`config.mk`:
```
export PLATFORM = ihp-sg13g2
export DESIGN_NAME = pad_in_conditioner_flat
export DESIGN_NICKNAME = d
export VERILOG_FILES = /design/src/rtl/pad_in_conditioner_if.sv /design/src/rtl/pad_in_conditioner.sv /design/src/flat_wrapper.sv
export SDC_FILE = /design/constraint.sdc
export NUM_CORES = 1
export LEC_CHECK = 0
export ABC_CLOCK_PERIOD_IN_PS = 1700
export BUFFER_PORTS_ARGS = -buffer_cell sg13g2_buf_2
export CORE_ASPECT_RATIO = 0.75
export CORE_UTILIZATION = 54
export DETAILED_ROUTE_END_ITERATION = 6
export GPL_TIMING_DRIVEN = 0
export PLACE_DENSITY = 0.78
export SYNTH_ARGS = -nofsm -noshare
export SYNTH_HDL_FRONTEND = slang
export SYNTH_SLANG_ARGS = --single-unit
```
`constraint.sdc`:
```
create_clock -name clk_i -period 1.7 [get_ports clk_i]
set_input_delay 0.34 -clock clk_i [delete_from_list [all_inputs] [get_ports clk_i]]
set_output_delay 0.34 -clock clk_i [all_outputs]
set_load 0.005 [all_outputs]
```
`src/rtl/pad_in_conditioner_if.sv`:
```
// rtl/pad_in_conditioner_if.sv - pad-side inputs, controls and conditioned outputs of pad_in_conditioner
interface pad_in_conditioner_if #(
  parameter int WIDTH    = 32,
  parameter int DB_CNT_W = 8
);
  logic [WIDTH-1:0]    pad_din_i;
  logic [WIDTH-1:0]    pad_ie_i;
  logic [DB_CNT_W-1:0] db_thresh_i;
  logic [WIDTH-1:0]    irq_rise_en_i;
  logic [WIDTH-1:0]    irq_fall_en_i;
  logic [WIDTH-1:0]    irq_clr_i;
  logic [WIDTH-1:0]    gpio_o;
  logic [WIDTH-1:0]    rise_o;
  logic [WIDTH-1:0]    fall_o;
  logic [WIDTH-1:0]    irq_status_o;
  logic                irq_o;

  modport master (
    output pad_din_i, pad_ie_i, db_thresh_i, irq_rise_en_i, irq_fall_en_i, irq_clr_i,
    input  gpio_o, rise_o, fall_o, irq_status_o, irq_o
  );

  modport slave (
    input  pad_din_i, pad_ie_i, db_thresh_i, irq_rise_en_i, irq_fall_en_i, irq_clr_i,
    output gpio_o, rise_o, fall_o, irq_status_o, irq_o
  );
endinterface

```
`src/rtl/pad_in_conditioner.sv`:
```
// rtl/pad_in_conditioner.sv - per-bit mask, synchronise, debounce, edge detect and sticky irq status
module pad_in_conditioner #(
  parameter int WIDTH       = 32,
  parameter int SYNC_STAGES = 2,
  parameter int DB_CNT_W    = 8
) (
  input logic                 clk_i,
  input logic                 rst_ni,
  pad_in_conditioner_if.slave bus
);

  logic [WIDTH-1:0]    masked;
  logic [WIDTH-1:0]    sync_q [SYNC_STAGES];
  logic [WIDTH-1:0]    sync_out;
  logic [DB_CNT_W-1:0] flip_at;
  logic [DB_CNT_W-1:0] cnt_q [WIDTH];
  logic [DB_CNT_W-1:0] cnt_d [WIDTH];
  logic [WIDTH-1:0]    gpio_q, gpio_d;
  logic [WIDTH-1:0]    rise_q, rise_d;
  logic [WIDTH-1:0]    fall_q, fall_d;
  logic [WIDTH-1:0]    status_q, status_d;
  logic [WIDTH-1:0]    set_vec;
  logic                irq_q;

  assign masked = bus.pad_din_i & bus.pad_ie_i;

  always_ff @(posedge clk_i or negedge rst_ni) begin
    if (!rst_ni) begin
      for (int i = 0; i < SYNC_STAGES; i++) sync_q[i] <= '0;
    end else begin
      sync_q[0] <= masked;
      for (int i = 1; i < SYNC_STAGES; i++) sync_q[i] <= sync_q[i-1];
    end
  end

  assign sync_out = sync_q[SYNC_STAGES-1];

  // A threshold of 0 is treated as 1, so the flip point never underflows.
  assign flip_at = (bus.db_thresh_i == '0) ? '0 : bus.db_thresh_i - 1'b1;

  always_comb begin
    gpio_d = gpio_q;
    rise_d = '0;
    fall_d = '0;
    for (int b = 0; b < WIDTH; b++) begin
      cnt_d[b] = '0;
      if (sync_out[b] != gpio_q[b]) begin
        if (cnt_q[b] >= flip_at) begin
          gpio_d[b] = sync_out[b];
          rise_d[b] = sync_out[b];
          fall_d[b] = ~sync_out[b];
        end else begin
          cnt_d[b] = cnt_q[b] + 1'b1;
        end
      end
    end
  end

  // Set is OR-ed in after the clear so a simultaneous edge keeps the status bit.
  assign set_vec  = (rise_q & bus.irq_rise_en_i) | (fall_q & bus.irq_fall_en_i);
  assign status_d = (status_q & ~bus.irq_clr_i) | set_vec;

  always_ff @(posedge clk_i or negedge rst_ni) begin
    if (!rst_ni) begin
      for (int b = 0; b < WIDTH; b++) cnt_q[b] <= '0;
      gpio_q   <= '0;
      rise_q   <= '0;
      fall_q   <= '0;
      status_q <= '0;
      irq_q    <= 1'b0;
    end else begin
      for (int b = 0; b < WIDTH; b++) cnt_q[b] <= cnt_d[b];
      gpio_q   <= gpio_d;
      rise_q   <= rise_d;
      fall_q   <= fall_d;
      status_q <= status_d;
      irq_q    <= |status_d;
    end
  end

  assign bus.gpio_o       = gpio_q;
  assign bus.rise_o       = rise_q;
  assign bus.fall_o       = fall_q;
  assign bus.irq_status_o = status_q;
  assign bus.irq_o        = irq_q;

endmodule

```
`src/flat_wrapper.sv`:
```
// flat-port wrapper written by rule: the top's interface ports become plain ports
module pad_in_conditioner_flat 
#(
  parameter int WIDTH       = 32,
  parameter int SYNC_STAGES = 2,
  parameter int DB_CNT_W    = 8
)
  (clk_i, rst_ni, bus_pad_din_i, bus_pad_ie_i, bus_db_thresh_i, bus_irq_rise_en_i, bus_irq_fall_en_i, bus_irq_clr_i, bus_gpio_o, bus_rise_o, bus_fall_o, bus_irq_status_o, bus_irq_o);
  pad_in_conditioner_if #(.WIDTH(WIDTH), .DB_CNT_W(DB_CNT_W)) bus_i ();
  input logic clk_i;
  input logic rst_ni;
  input wire logic [$bits(bus_i.pad_din_i)-1:0] bus_pad_din_i;
  input wire logic [$bits(bus_i.pad_ie_i)-1:0] bus_pad_ie_i;
  input wire logic [$bits(bus_i.db_thresh_i)-1:0] bus_db_thresh_i;
  input wire logic [$bits(bus_i.irq_rise_en_i)-1:0] bus_irq_rise_en_i;
  input wire logic [$bits(bus_i.irq_fall_en_i)-1:0] bus_irq_fall_en_i;
  input wire logic [$bits(bus_i.irq_clr_i)-1:0] bus_irq_clr_i;
  output wire logic [$bits(bus_i.gpio_o)-1:0] bus_gpio_o;
  output wire logic [$bits(bus_i.rise_o)-1:0] bus_rise_o;
  output wire logic [$bits(bus_i.fall_o)-1:0] bus_fall_o;
  output wire logic [$bits(bus_i.irq_status_o)-1:0] bus_irq_status_o;
  output wire logic [$bits(bus_i.irq_o)-1:0] bus_irq_o;
  assign bus_i.pad_din_i = bus_pad_din_i;
  assign bus_i.pad_ie_i = bus_pad_ie_i;
  assign bus_i.db_thresh_i = bus_db_thresh_i;
  assign bus_i.irq_rise_en_i = bus_irq_rise_en_i;
  assign bus_i.irq_fall_en_i = bus_irq_fall_en_i;
  assign bus_i.irq_clr_i = bus_irq_clr_i;
  assign bus_gpio_o = bus_i.gpio_o;
  assign bus_rise_o = bus_i.rise_o;
  assign bus_fall_o = bus_i.fall_o;
  assign bus_irq_status_o = bus_i.irq_status_o;
  assign bus_irq_o = bus_i.irq_o;
  pad_in_conditioner #(.WIDTH(WIDTH), .SYNC_STAGES(SYNC_STAGES), .DB_CNT_W(DB_CNT_W)) u_core (.clk_i(clk_i), .rst_ni(rst_ni), .bus(bus_i));
endmodule
```
---- Word-level counts from Yosys, hierarchy flattened ----
Cells that the tools add are included.
word-level totals
  register bits ........................... 449
  output and inout bits ................... 129
  word-level logic and storage cells ...... 433
operators by class
  add/sub/neg operators ................... 33
  order comparisons ....................... 32
  equality and inequality tests ........... 32
  mux-type cells .......................... 193
  bitwise logic cells ..................... 39
  reductions and logical operators ........ 34
operator list
  operator               number
  $mux W8                65
  $add A8 B1 Y8 const B  32
  $ge A8 B8 Y1           32
  $and A32 B32 Y32       4
  $mux W1                128
  $or A32 B32 Y32        2
  $reduce_and A2 Y1      32
  $ne A1 B1 Y1           32
  $not A1 Y1             32
  $not A32 Y32           1
  $reduce_or A32 Y1      1
  $logic_not A8 Y1       1
  $sub A8 B1 Y8 const B  1

---- Longest topological paths before layout ----
Gate-level depths: netlist (run 1).
  depth in word-level cells ............... 5
  depth in mapped cells ................... 13
  mapped depth without buffers ............ 7

---- Least setup slack after synthesis (run 1) ----
Ideal clock, no wire load.
  path kind ............................... input port to flip-flop
  from .................................... input port bus_db_thresh_i[0]
  to ...................................... register u_core.cnt_q[184] in the netlist's numbering
  setup time .............................. 120 ps
  arrival time ............................ 1602 ps
  required time ........................... 1580 ps
  setup slack ............................. -23 ps
  stages on the path ...................... 12
  path buffers ............................ 5
  cell sequence ........................... buf_4 or4_1 buf_4 nor4_2 buf_2 buf_8 a221oi_1 o21ai_1 o21ai_1 a221oi_1 buf_4 nor2b_2
RTL lines
  what         RTL line                  text
  from (decl)  flat_wrapper.sv:14        input wire logic [$bits(bus_i.db_thresh_i)-1:0] bus_db_thresh_i;
  to (decl)    pad_in_conditioner.sv:16  logic [DB_CNT_W-1:0] cnt_q [WIDTH];

---- Final worst setup path (run 1) ----
  from .................................... input port bus_db_thresh_i[1]
  to ...................................... register u_core.gpio_q[7], in the netlist u_core.bus.gpio_o[7]
on the way
  longest elaborated chain between the ends .. 4
  elaborated cells on any way between the ends .. 5
  classes of those cells .................. 1 x add/sub; 1 x order compare; 1 x mux; 2 x reduce/logical
RTL lines
  what                                               RTL line                  text
  $sub A8 B1 Y8 or $logic_not A8 Y1 (tied branches)  pad_in_conditioner.sv:39  assign flip_at = (bus.db_thresh_i == '0) ? '0 : bus.db_thresh_i - 1'b1;
  $mux W8 (*)                                        pad_in_conditioner.sv:39
  $ge A8 B8 Y1 (*)                                   pad_in_conditioner.sv:48  if (cnt_q[b] >= flip_at) begin
  $reduce_and A2 Y1 (no source line) (*)             --
  to (signal assigned)                               pad_in_conditioner.sv:73  gpio_q <= gpio_d;
  to (decl)                                          pad_in_conditioner.sv:18  logic [WIDTH-1:0] gpio_q, gpio_d;
Every way passes the cells marked *; elsewhere a longest branch is shown, timed or not.
A chain may end at the register's enable or synchronous reset.

==> reports/summary.md, run 1 <==
The flow ran to the end, but the final reports show violations. The checks that failed: max-fanout violations, negative setup slack. Worst reg2reg path depth: 11. Buffers placed on the I/O ports in this run total 291. In this run the cell area of the synthesized design comes to 50600 sq um.

For the area enclosed by the die boundary, the log shows 117000 sq um. The library cells used most frequently in the layout, excluding fill and tap cells, are sg13g2_buf_1 (451), sg13g2_dfrbpq_1 (449), sg13g2_buf_2 (416), sg13g2_o21ai_1 (373), sg13g2_nand2_1 (271). The critical path data arrival time was 2.10 ns. TritonCTS built the clock tree. Design area: 63300 sq um. The tools report the element type at the critical path end as a flip-flop. Summing all placed instances gives a cell area of 54900 sq um. Number of buffers created by CTS: 74. STA puts the critical path data required time at 1.91 ns.

The tools report the hold violation total from the final report as 0. The count of pins over their slew limit is 0, and the die span in x is 388 um. Number of top-level pins: 299. The total area inside the core boundary comes to 92000 sq um.

For the overall overflow remaining after global route, the log shows 0. In this run the number of H-tree levels came out at 4. Number of synthesis warnings: 1.

The area growth from synthesis to layout is 25.2%. The maximum achievable frequency came out at 528 MHz. The routed design has 142000 um of wire. In the routed design, unresolved DRC markers number 0. The number of antenna diodes in the final layout is 0. The number of placement rows is 69. Adding up every negative setup slack in the final design gives -18.13 ns.

The worst-case IR drop observed on VDD is 13.4 mV. The library cell used most frequently in the layout, excluding fill and tap cells, is sg13g2_buf_1. The number of nets in the synthesized netlist is 3668. The tools report the number of nets in the finished design as 4367. Of all nets on the critical path, the largest fanout is 6. The worst hold path passes through 2 cells.

The layout cell share with drive strength beyond 1 is 21.1%. By startpoint and endpoint, the worst setup path is classified as in2reg. The first detailed-routing pass took 5 iterations.

For the sequential share of the synthesized area, the log shows 43.5%. The count of nets left with antenna violations once routing finished came out at 0. The number of hold buffers added after CTS was 0. In this run the static leakage power is 2310 nW. On the final layout, the worst clock skew is 0.0128 ns.

After clock tree synthesis, the clock-pin slew on the worst setup and hold paths is 0.02 ns. The logs give 75.6% for the tightest slew margin relative to the limit and 2624 for the number of DRC markers in iteration 0. After technology mapping, the gate count stands at 3498. CTS placed an instance of sg13g2_buf_16 at the clock tree root. Counting along the longest clock path gives a buffer depth of 3.

Each instance of the synthesized netlist takes up on average 14.5 sq um. In the global route stage, overall resource usage came out at 14.8%. The first-pass GRT wire length is 199000 um. Dividing the detail-routed via count by the number of cells gives 6.81.

Subtracting the final worst setup slack from the clock period gives 1.89 ns. The run gives 298 as the total setup violations reported at the end of the flow. Initial standard-cell utilization of the core: 55.0%. The clock reaches the later pin of the worst-skew pair after 0.33 ns. The y dimension of the die works out to 300 um. Dividing total power by cell area gives a power density of 453 nW/um^2. The worst setup path is launched from an input pin. The post-synthesis register bit count is 449. The logs give 27008 for the number of global-route vias before repair and 34 for the number of distinct library cells after synthesis. The worst hold slack was 0.162 ns; the portion of the clock cycle consumed by the worst path in the final layout was 111%.

The routed length per placed instance is 33.8 um. The design received a total of 0 well taps at floorplan. The final worst slack is -0.195 ns, and the overall via count from detail_route is 28611.

The clock net in this run drives a total of 449 sinks. Routability-driven placement finished with a final weighted congestion of 0.592. At the pin with the least slew margin, the transition time is 0.612 ns. For the number of max-fanout violations in the final report, the log shows 1.

The worst hold path belongs to the class in2reg. Max-cap violations in this run came to 0. The half-perimeter wire length after placement came out at 106000 um. Entering global routing, the biggest net connects 17 pins. The run gives 1 as the initial antenna violation count. Setup repair after global routing could not meet its margin everywhere.
==> flip-flops by register name (all words and copies together) (netlist names) <==
name,cells
u_core.sync_q,32
u_core.cnt_q,256
u_core.bus.gpio_o,32
u_core.bus.fall_o,32
u_core.bus.irq_status_o,32
u_core.sync_out,32
u_core.bus.rise_o,32
u_core.bus.irq_o,1
==> power breakdown <==
group | switching [W] | internal (W)
combinational | 0.00187 | 0.00139
sequential | 0.000103 | 0.0149
clock | 0.00340 | 0.00700
==> kinds of logic (layout without fill, tap and decap cells) <==
group	Yosys count	in the layout	synth area share, %
AO/OA/AOI/OAI	761	761	15.5
multiplexers	35	35	1.26
buffers and inverters	620	1326	9.45
flip-flops	449	449	43.5
AND/OR/NAND/NOR	1425	1425	24.3
XOR/XNOR	208	208	5.97
==> per-stage QoR <==
step	util [%]	power [W]	std cells	worst slack (ns)
floorplan	-	0.0167	3498	-0.00851
global placement	57.8	0.0178	3789	-4.54
detailed placement	59.7	0.0178	4022	-1.27
CTS	65.6	0.0283	4141	0.000640
global route	68.8	0.0293	4204	-0.194
finish	68.8	0.0287	4204	-0.195
==> timing repair <==
item / CTS / global route
pin swaps: 60 / 172
resized for setup: 317 / 301
setup endpoints to repair: 352 / 324
gates cloned: 0 / 0
setup buffers: 40 / 68
==> final timing paths <==
| check | start | endpoint | slack, ns |
|---|---|---|---|
| setup / recovery | bus_db_thresh_i[1] | u_core.bus.gpio_o[7] | -0.19 |
| hold / removal | bus_pad_din_i[15] | u_core.sync_q[47] | 0.16 |
| setup reg to reg | u_core.cnt_q[188] | u_core.cnt_q[184] | 0.08 |
| hold reg to reg | u_core.sync_q[60] | u_core.sync_out[28] | 0.19 |
| max in group asynchronous | rst_ni | u_core.cnt_q[142] | 0.19 |
| min in group asynchronous | rst_ni | u_core.cnt_q[31] | 0.64 |
==> area by class of cell <==
type | count | area, sq um
plain buffers | 449 | 4740
clock buffers | 82 | 3720
clock inverters | 1 | 5.44
fillers | 4192 | 28700
inverters | 162 | 894
multi-input cells | 2429 | 24700
flip-flops and latches | 449 | 22000
repair buffers | 632 | 7260
==> routing by layer <==
metal | vias to the layer above | global-route usage, % | part of all wire, % | wire length, um
Metal4 | 268 | 1.77 | 10 | 14700
Metal2 | 12799 | 29.7 | 40 | 56600
Metal1 | 13547 | - | - | -
Metal5 | - | 0.891 | 2.7 | 3880
Metal3 | 1997 | 26.8 | 47 | 67000
==> cells in the mapped netlist <==
master | count | share of area, %
sg13g2_o21ai_1 | 373 | 6.7
sg13g2_a221oi_1 | 109 | 3.1
sg13g2_nand4_1 | 65 | 1.4
sg13g2_buf_8 | 9 | 0.42
sg13g2_and3_1 | 17 | 0.43
sg13g2_nor2b_1 | 98 | 1.8
sg13g2_or4_1 | 2 | 0.057
sg13g2_nor4_1 | 23 | 0.50
sg13g2_or3_1 | 1 | 0.025
sg13g2_a21oi_1 | 135 | 2.4
sg13g2_mux2_1 | 35 | 1.3
sg13g2_dfrbpq_1 | 449 | 43
sg13g2_nor3_1 | 186 | 3.3
sg13g2_a21o_1 | 25 | 0.63
sg13g2_inv_1 | 162 | 1.7
sg13g2_xnor2_1 | 143 | 4.1
sg13g2_xor2_1 | 65 | 1.9
sg13g2_nand2_1 | 300 | 4.3
sg13g2_buf_1 | 311 | 4.5
sg13g2_nand3_1 | 176 | 3.2
sg13g2_nor2_2 | 1 | 0.022
sg13g2_or2_1 | 46 | 0.83
sg13g2_a21oi_2 | 15 | 0.43
sg13g2_buf_2 | 106 | 1.9
sg13g2_a22oi_1 | 104 | 2.2
sg13g2_nand3b_1 | 5 | 0.13
sg13g2_nor2b_2 | 1 | 0.025
sg13g2_and2_1 | 170 | 3.0
sg13g2_buf_4 | 32 | 0.92
sg13g2_nor4_2 | 3 | 0.13
sg13g2_nor2_1 | 223 | 3.2
sg13g2_nand2_2 | 3 | 0.065
sg13g2_nand2b_1 | 104 | 1.9
sg13g2_nor3_2 | 1 | 0.032
==> critical path: stages <==
cell            delay, ns
sg13g2_buf_16        0.06
sg13g2_or4_1         0.24
sg13g2_buf_8         0.11
sg13g2_nor4_2        0.22
sg13g2_buf_4         0.19
sg13g2_buf_16        0.09
sg13g2_buf_16        0.07
sg13g2_buf_8         0.06
sg13g2_o21ai_1       0.06
sg13g2_nand4_1       0.08
sg13g2_o21ai_1       0.13
sg13g2_buf_1         0.13
sg13g2_nor2_2        0.12
sg13g2_mux2_1        0.19
Power figures use the tool's default switching activity.
==> run 2, diff against run 1 <==
- ABC_CLOCK_PERIOD_IN_PS: 1700 -> 1600
- clock period: 1.7 -> 1.6 ns (I/O delays scaled with it)
==> reports/summary.md, run 2 (same netlist as run 1, synthesis figures left out) <==
Total power for the finished layout comes to 0.0310 W. The layout overhead on the synthesized area was 32.1%. The number of fill cells is 3709, and the number of buffers created by CTS is 74.

Clock insertion delay at the later pin of the skew report: 0.33 ns. The run gives 0 as the count of unresolved DRC violations after routing. The share of total power dissipated in combinational logic is 12.6%. For the design area, the log shows 66800 sq um. The run gives 1 as the initial antenna violation count. The final route contains 31150 vias.

Half-perimeter wire length after placement: 108000 um. The area enclosed by the die boundary is 117000 sq um. At the end of routability-driven placement, the weighted congestion stood at 0.557. The worst pin sits at a relative slew slack of 77.1%. The tools report the cell-internal power as 0.0249 W. For the worst setup path, the data required time is 1.79 ns. The share of total power consumed by net switching works out to 19.7%. TritonCTS built the clock tree. u_core.cnt_q holds more flip-flops than any other register.

In this run, post-CTS hold repair placed 0 buffers. The number of placement rows is 69. Measured on the finished design, the core utilization comes to 72.6%. Cells with a size suffix above 1 make up 24.8% of the layout. The count of inserted antenna diode cells is 0. For this design the top-level I/O count stands at 299. The total of max-cap violations was 0; the count of buffers from port buffering was 291. The die is 300 um tall.

The tightest min-delay check is of the in2reg type. The tree built by TritonCTS fans out to 449 sinks. The flow inserted 0 tap cells. The cell sitting at the root of the clock tree is a sg13g2_buf_16.

The count of pins over their slew limit came out at 0. The final worst slack is -0.411 ns. The register with the most flip-flops in the layout has 256 of them. The total power divided by cell area is 465 nW/um^2, and the total setup violations reported at the end of the flow is 350. The maximum buffer depth of the clock tree was 3. The mean number of vias per cell was 7.21; the worst voltage drop across the vdd grid was 35.7 mV. The worst setup path is launched from an input pin.

Setup repair after global routing could not meet its margin everywhere. For the final database, setup skew stands at 0.0137 ns. The number of max-fanout violations in the final report was 1. Critical path class: in2reg.

After global routing the overflow that remains totals 0. The tools report the hold violation total from the final report as 0. The portion of the clock cycle consumed by the worst path in the final layout came out at 126%. The routed length per placed instance was 37.3 um. The shortest period the worst path allows works out to 2.01 ns. The top cell types in the final layout, fill and taps aside, are sg13g2_buf_1 (503), sg13g2_dfrbpq_1 (449), sg13g2_buf_2 (410), sg13g2_o21ai_1 (373), sg13g2_nand2_1 (256). The checks that failed: max-fanout violations, negative setup slack. The most common cell after layout, fill and taps aside was sg13g2_buf_1. Entering global routing, the biggest net connects 17 pins. The region available for standard cell placement spans 92000 sq um.

The slowest stage of the critical path is the sg13g2_o21ai_1 cell. Once detail routing completed, the nets flagged for antenna violations numbered 0. Traced cell by cell, the critical path runs through buf_4 > buf_4 > buf_4 > buf_1 > buf_4 > o21ai_1 > a221oi_1 > a221oi_1 > o21ai_1 > nor2_2 > buf_2 > nor3_2. The flow ran to the end, but the final reports show violations. Sequential cells account for 51.4% of the total power. Counting stages on the worst path, the most repeated cell is sg13g2_buf_4. Of all nets on the critical path, the largest fanout is 8.

The first global-routing pass estimated 209000 um of wire. The logs give 27808 for the number of global-route vias before repair and 497 MHz for the maximum achievable frequency. The iteration count of the initial detailed-routing pass was 5; the die span in x was 388 um.

For the critical path data arrival time, the log shows 2.20 ns. Grouping stages by cell kind, the critical path spends the most delay in buffers and inverters. The slew at the pin closest to its max-slew limit was 0.575 ns. The initial standard-cell utilization of the core is 55.0%. The analysis attributes to cell leakage a power of 2220 nW.

The clock-pin slew on the worst setup and hold paths works out to 0.02 ns. Hold is met by 0.137 ns. The element type at the critical path end is a flip-flop.

Number of nets in the finished design: 4484. Switching component of the power: 0.00610 W. The first routing iteration left 3629 violations.

On the worst path, the slowest cell contributes a delay of 0.27 ns. Summing all placed instances gives a cell area of 54900 sq um. The count of H-tree levels built during CTS is 4.

Together, buffers and inverters on the worst path number 6. The run gives 15.5% as the aggregate global-route resource usage. For the final wirelength, the log shows 161000 um. The power share of the clock group was 36.0%.
[run 2: final timing paths]
path	from	endpoint	slack, ns	cells after the start
max	bus_db_thresh_i[3]	u_core.bus.fall_o[9]	-0.41	12
min	bus_pad_din_i[20]	u_core.sync_q[52]	0.14	2
max reg2reg	u_core.cnt_q[220]	u_core.cnt_q[216]	-0.19	11
min reg2reg	u_core.sync_q[61]	u_core.sync_out[29]	0.19	0
max in group asynchronous	rst_ni	u_core.bus.rise_o[24]	0.20	5
min in group asynchronous	rst_ni	u_core.sync_q[60]	0.58	2
[run 2: layer usage]
metal	vias to the layer above	GRT usage [%]	routed length, um
Metal1	13790	-	-
Metal2	13880	31.6	61000
Metal3	3007	27.9	71200
Metal4	473	2.09	23800
Metal5	-	0.923	5370
[run 2: layout make-up]
cell class	count	area [sq um]	share of cell area, %
plain buffers	447	5370	8.03
clock buffers	82	3720	5.57
clock inverters	1	5.44	0.00815
inverters	162	894	1.34
multi-input cells	2429	25400	38.0
flip-flops and latches	449	22000	32.9
repair buffers	751	9410	14.1
[run 2: power groups by stage]
stage	logic, W	clock network (W)	registers (W)
2_1_floorplan	0.00176	0	0.0160
3_3_place_gp	0.00266	0	0.0163
3_5_place_dp	0.00288	0	0.0161
4_1_cts	0.00336	0.0111	0.0159
5_1_grt	0.00408	0.0115	0.0160
6_report	0.00390	0.0112	0.0160
[run 2: repair_timing]
item,CTS,global route
gates resized for setup,604,312
setup buffers,109,135
cloned,0,0
pin swaps,222,221
setup endpoints to repair,361,351
[run 2: metrics by stage]
step	setup slack (ns)	setup TNS [ns]	std cells
global route	-0.367	-59.14	4321
floorplan	-0.0885	-9.96	3498
finish	-0.411	-55.88	4321
global placement	-4.68	-2099.49	3789
CTS	-0.115	-10.94	4204
detailed placement	-1.28	-443.32	4021
==> run 3, diff against run 2 <==
- ABC_AREA: default -> 1
- ABC_CLOCK_PERIOD_IN_PS: 1600 -> default
- CORE_UTILIZATION: 54 -> 53
==> reports/summary.md, run 3 <==
The count of buffers from port buffering was 296; the final wirelength was 95700 um. Entering global routing, the biggest net connects 17 pins. STA classifies the critical path startpoint as an input pin. Hold timing on the final database bottoms out at a slack of 0.146 ns.

The number of max-fanout violations in the final report is 1. The number of antenna diodes in the final layout is 0. The iteration count of the initial detailed-routing pass is 5. The y dimension of the die works out to 283 um. The post-route netlist has 38.1% of its cells at a drive strength greater than 1. Synthesis inferred 449 register bits.

Data on the critical path is required at its endpoint by 1.79 ns. For this design, the sink count on the clock tree is 449. Counting distinct cell types in the post-synthesis netlist gives 26. In this design, the stage delay of the slowest critical-path cell is 0.13 ns. Between clock sinks in the finished design, the worst skew comes to 0.00873 ns.

The net count of the finished layout is 3530. Path category of the worst min-delay check: in2reg. Among all flip-flop cells after synthesis, the most frequent one is sg13g2_dfrbpq_1. The core region is 81000 sq um. At the placement stage, the worst setup path has a slack of -1.76 ns. The total power divided by cell area was 514 nW/um^2.

For the placer congestion estimate, the log shows 0.522. The run finished, with violations left. The die covers 103000 sq um. The detail route stage leaves a number of antenna-violating nets equal to 0. The synthesized area divided by synthesized cell count came out at 15.9 sq um. Clock-pin slew was measured on the worst setup and hold paths at 0.02 ns. After detailed routing, the Metal4 layer carries 4800 um of wire. The cell type of the slowest stage on the worst timing path is sg13g2_nand3_1. The tools report the half-perimeter wire length after placement as 69300 um.

The number of global-route vias before repair is 20285, and the tap cell count is 0. Summed over all layers, the global routing overflow is 0. After detailed routing, the average wire length per cell comes to 28.4 um. The share of total power consumed by net switching was 16.9%; the number of synthesis warnings was 1. For this block, the via count after detailed routing is 20457.

By startpoint and endpoint, the worst setup path is classified as in2reg. The count of mapped cells out of synthesis is 2729, and the maximum buffer depth of the clock tree is 3. Internal power comes to 0.0240 W.

The element type at the critical path end is a flip-flop. The layout overhead on the synthesized area came out at 29.6%. Of all cell types, the one taking the most synthesized area is sg13g2_dfrbpq_1. In this run, flip-flops and latches consume 54.5% of the power. The placed instances occupy a cell area of 47900 sq um.

The later pin in the worst-skew pair is clocked with a latency of 0.32 ns. The top-area cell type share of the netlist area is 50.8%, and the number of buffers created by CTS is 74. For the pin with the worst max-slew slack, the measured transition is 0.435 ns. Summed over all cells, the static leakage comes to 2080 nW. The count of pins over their slew limit is 0. The commonest cells after synthesis are sg13g2_dfrbpq_1 (449), sg13g2_nand2_1 (351), sg13g2_inv_1 (276). For the initial antenna violation count, the log shows 0.

The count of buffering cells on the critical path with inverters included is 9. Sequential elements use 50.8% of the synthesized area. The die span in x came out at 365 um. The first-pass GRT wire length came out at 145000 um. The library cell used most frequently in the layout, excluding fill and tap cells, is sg13g2_dfrbpq_1. Using the TritonRoute via totals, the vias-per-cell ratio works out to 6.08.

Across the run, the number of max-cap violations was 0. In this run the clock root is driven by a sg13g2_buf_16. The register with the most flip-flops in the layout has 256 of them.

Across every metal layer, demand over resource in global routing totals 11.7%. The critical path goes through buf_16 > nor2_2 > nand3_1 > buf_4 > nor3_2 > nand3_1 > buf_4 > o21ai_1 > buf_8 > buf_16 > buf_16 > buf_16 > nand2_2 > nand2_2 > nand2_2 > nand2_2 > nand2_2 > nand2_2 > nand2_2 > nand2_2 > buf_8 > buf_1 > nor3_2. Setup repair after global routing could not meet its margin everywhere. Data on the critical path arrives at its endpoint at 2.05 ns.

After floorplanning, the core was divided into 65 placement rows. Setup violations remaining at the end of the flow were counted as 352. Summing all non-filler instances in the final layout gives an area of 56100 sq um. Net count of the mapped netlist: 2899.

The count of H-tree levels built during CTS is 4, and the portion of the clock cycle consumed by the worst path in the final layout is 117%. The top cell types in the final layout, fill and taps aside, are sg13g2_dfrbpq_1 (449), sg13g2_buf_2 (342), sg13g2_nand2_2 (314), sg13g2_nand2_1 (290), sg13g2_buf_1 (280). TritonCTS built the clock tree. The shortest period the worst path allows is 1.86 ns, and the routed length on Metal2 is 52100 um.

For the number of DRC markers in iteration 0, the log shows 1327. The clock network is responsible for 37.9% of the overall power. The highest net fanout along the worst path was 8. By instance count, the leading cell after synthesis is sg13g2_dfrbpq_1. The worst voltage drop across the vdd grid was 21.9 mV.

After synthesis, the cell types taking the most area are sg13g2_dfrbpq_1 (51%), sg13g2_nand2_2 (6.4%), sg13g2_nand2_1 (5.9%). The tools report the cell area after technology mapping as 43300 sq um. Grouping stages by cell kind, the critical path spends the most delay in buffers and inverters. The cell total after placement was 3189; the number of top-level pins was 299.

The amount of wire on Metal3 after detailed routing came out at 38700 um. Dominant cell type by count on the critical path: sg13g2_nand2_2. More flip-flops sit in one register than any other, and that register is u_core.cnt_q. Measured against its own limit, the worst slew margin works out to 82.7%.

Per report_power, the combinational group accounts for 7.6% of the total. For the setup TNS after final layout, the log shows -64.45 ns. The run gives 0 as the hold violation total from the final report. The final worst slack was -0.265 ns. The final non-filler cell total was 3367; the hold-fix buffer count after cts was 0.

In the routed design, unresolved DRC markers number 0. For this configuration, the core starts out at a cell density of 53.4%. Summed over all nets, the switching power comes to 0.00488 W. Static timing analysis puts the maximum clock frequency at 536 MHz.

The checks that failed: max-fanout violations, negative setup slack.
==> run 3: what timing repair did <==
item	CTS	global route
gates resized for setup	470	132
endpoints found under the setup margin	377	377
pin swaps	70	53
setup buffers	100	36
==> run 3: final timing paths <==
path                                            to  slack, ns  cells after the start                from
worst max-delay path             u_core.cnt_q[137]      -0.26                     23  bus_db_thresh_i[0]
worst min-delay path             u_core.sync_q[63]       0.15                      3   bus_pad_din_i[31]
worst max register to register   u_core.cnt_q[223]       0.17                     10   u_core.cnt_q[217]
worst min register to register  u_core.sync_out[5]       0.19                      0   u_core.sync_q[37]
max in group asynchronous        u_core.cnt_q[205]       0.13                      6              rst_ni
min in group asynchronous        u_core.cnt_q[207]       0.65                      3              rst_ni
==> run 3: kinds of logic after synthesis <==
logic type / after synthesis / share of synthesized area [%]
buffers and inverters: 521 / 10.3
flip-flops: 449 / 50.8
AO/OA/AOI/OAI: 230 / 5.34
XOR/XNOR: 159 / 5.33
AND/OR/NAND/NOR: 1370 / 28.2
==> run 3: area by class of cell <==
type	count	area, sq um
Fill cell	3458	24900
Multi-Input combinational cell	1759	19000
Sequential cell	449	22000
Timing Repair Buffer	589	7370
Clock buffer	82	3720
Inverter	312	2080
Buffer	175	2000
Clock inverter	1	5.44
==> run 3: power by group through the flow <==
stage / Clock [W] / Sequential, W / Combinational (W)
5_1_grt: 0.0114 / 0.0158 / 0.00235
3_5_place_dp: 0 / 0.0158 / 0.00180
6_report: 0.0110 / 0.0157 / 0.00218
4_1_cts: 0.0110 / 0.0157 / 0.00208
2_1_floorplan: 0 / 0.0158 / 0.00103
3_3_place_gp: 0 / 0.0161 / 0.00162
==> run 3: worst reg2reg max path: cells and delay by family (launching register included) <==
kind / cells / stage delay [ns]
XOR/XNOR: 1 / 0.13
buffers and inverters: 2 / 0.18
AND/OR/NAND/NOR: 7 / 0.78
flip-flops: 1 / 0.22
==> run 3: routing by layer <==
metal   share of wire, %  vias to the layer above  GRT usage [%]
Metal1                 -                    10264              -
Metal2                54                     9436           29.9
Metal3                40                      737           17.7
Metal4               5.0                       20          0.434
Metal5              0.21                        -         0.0233
==> run 3: stage by stage <==
stage / util [%] / power, W
2_1_floorplan: - / 0.0168
3_3_place_gp: 57.7 / 0.0177
3_5_place_dp: 59.1 / 0.0176
4_1_cts: 67.9 / 0.0288
5_1_grt: 69.3 / 0.0296
6_report: 69.3 / 0.0289
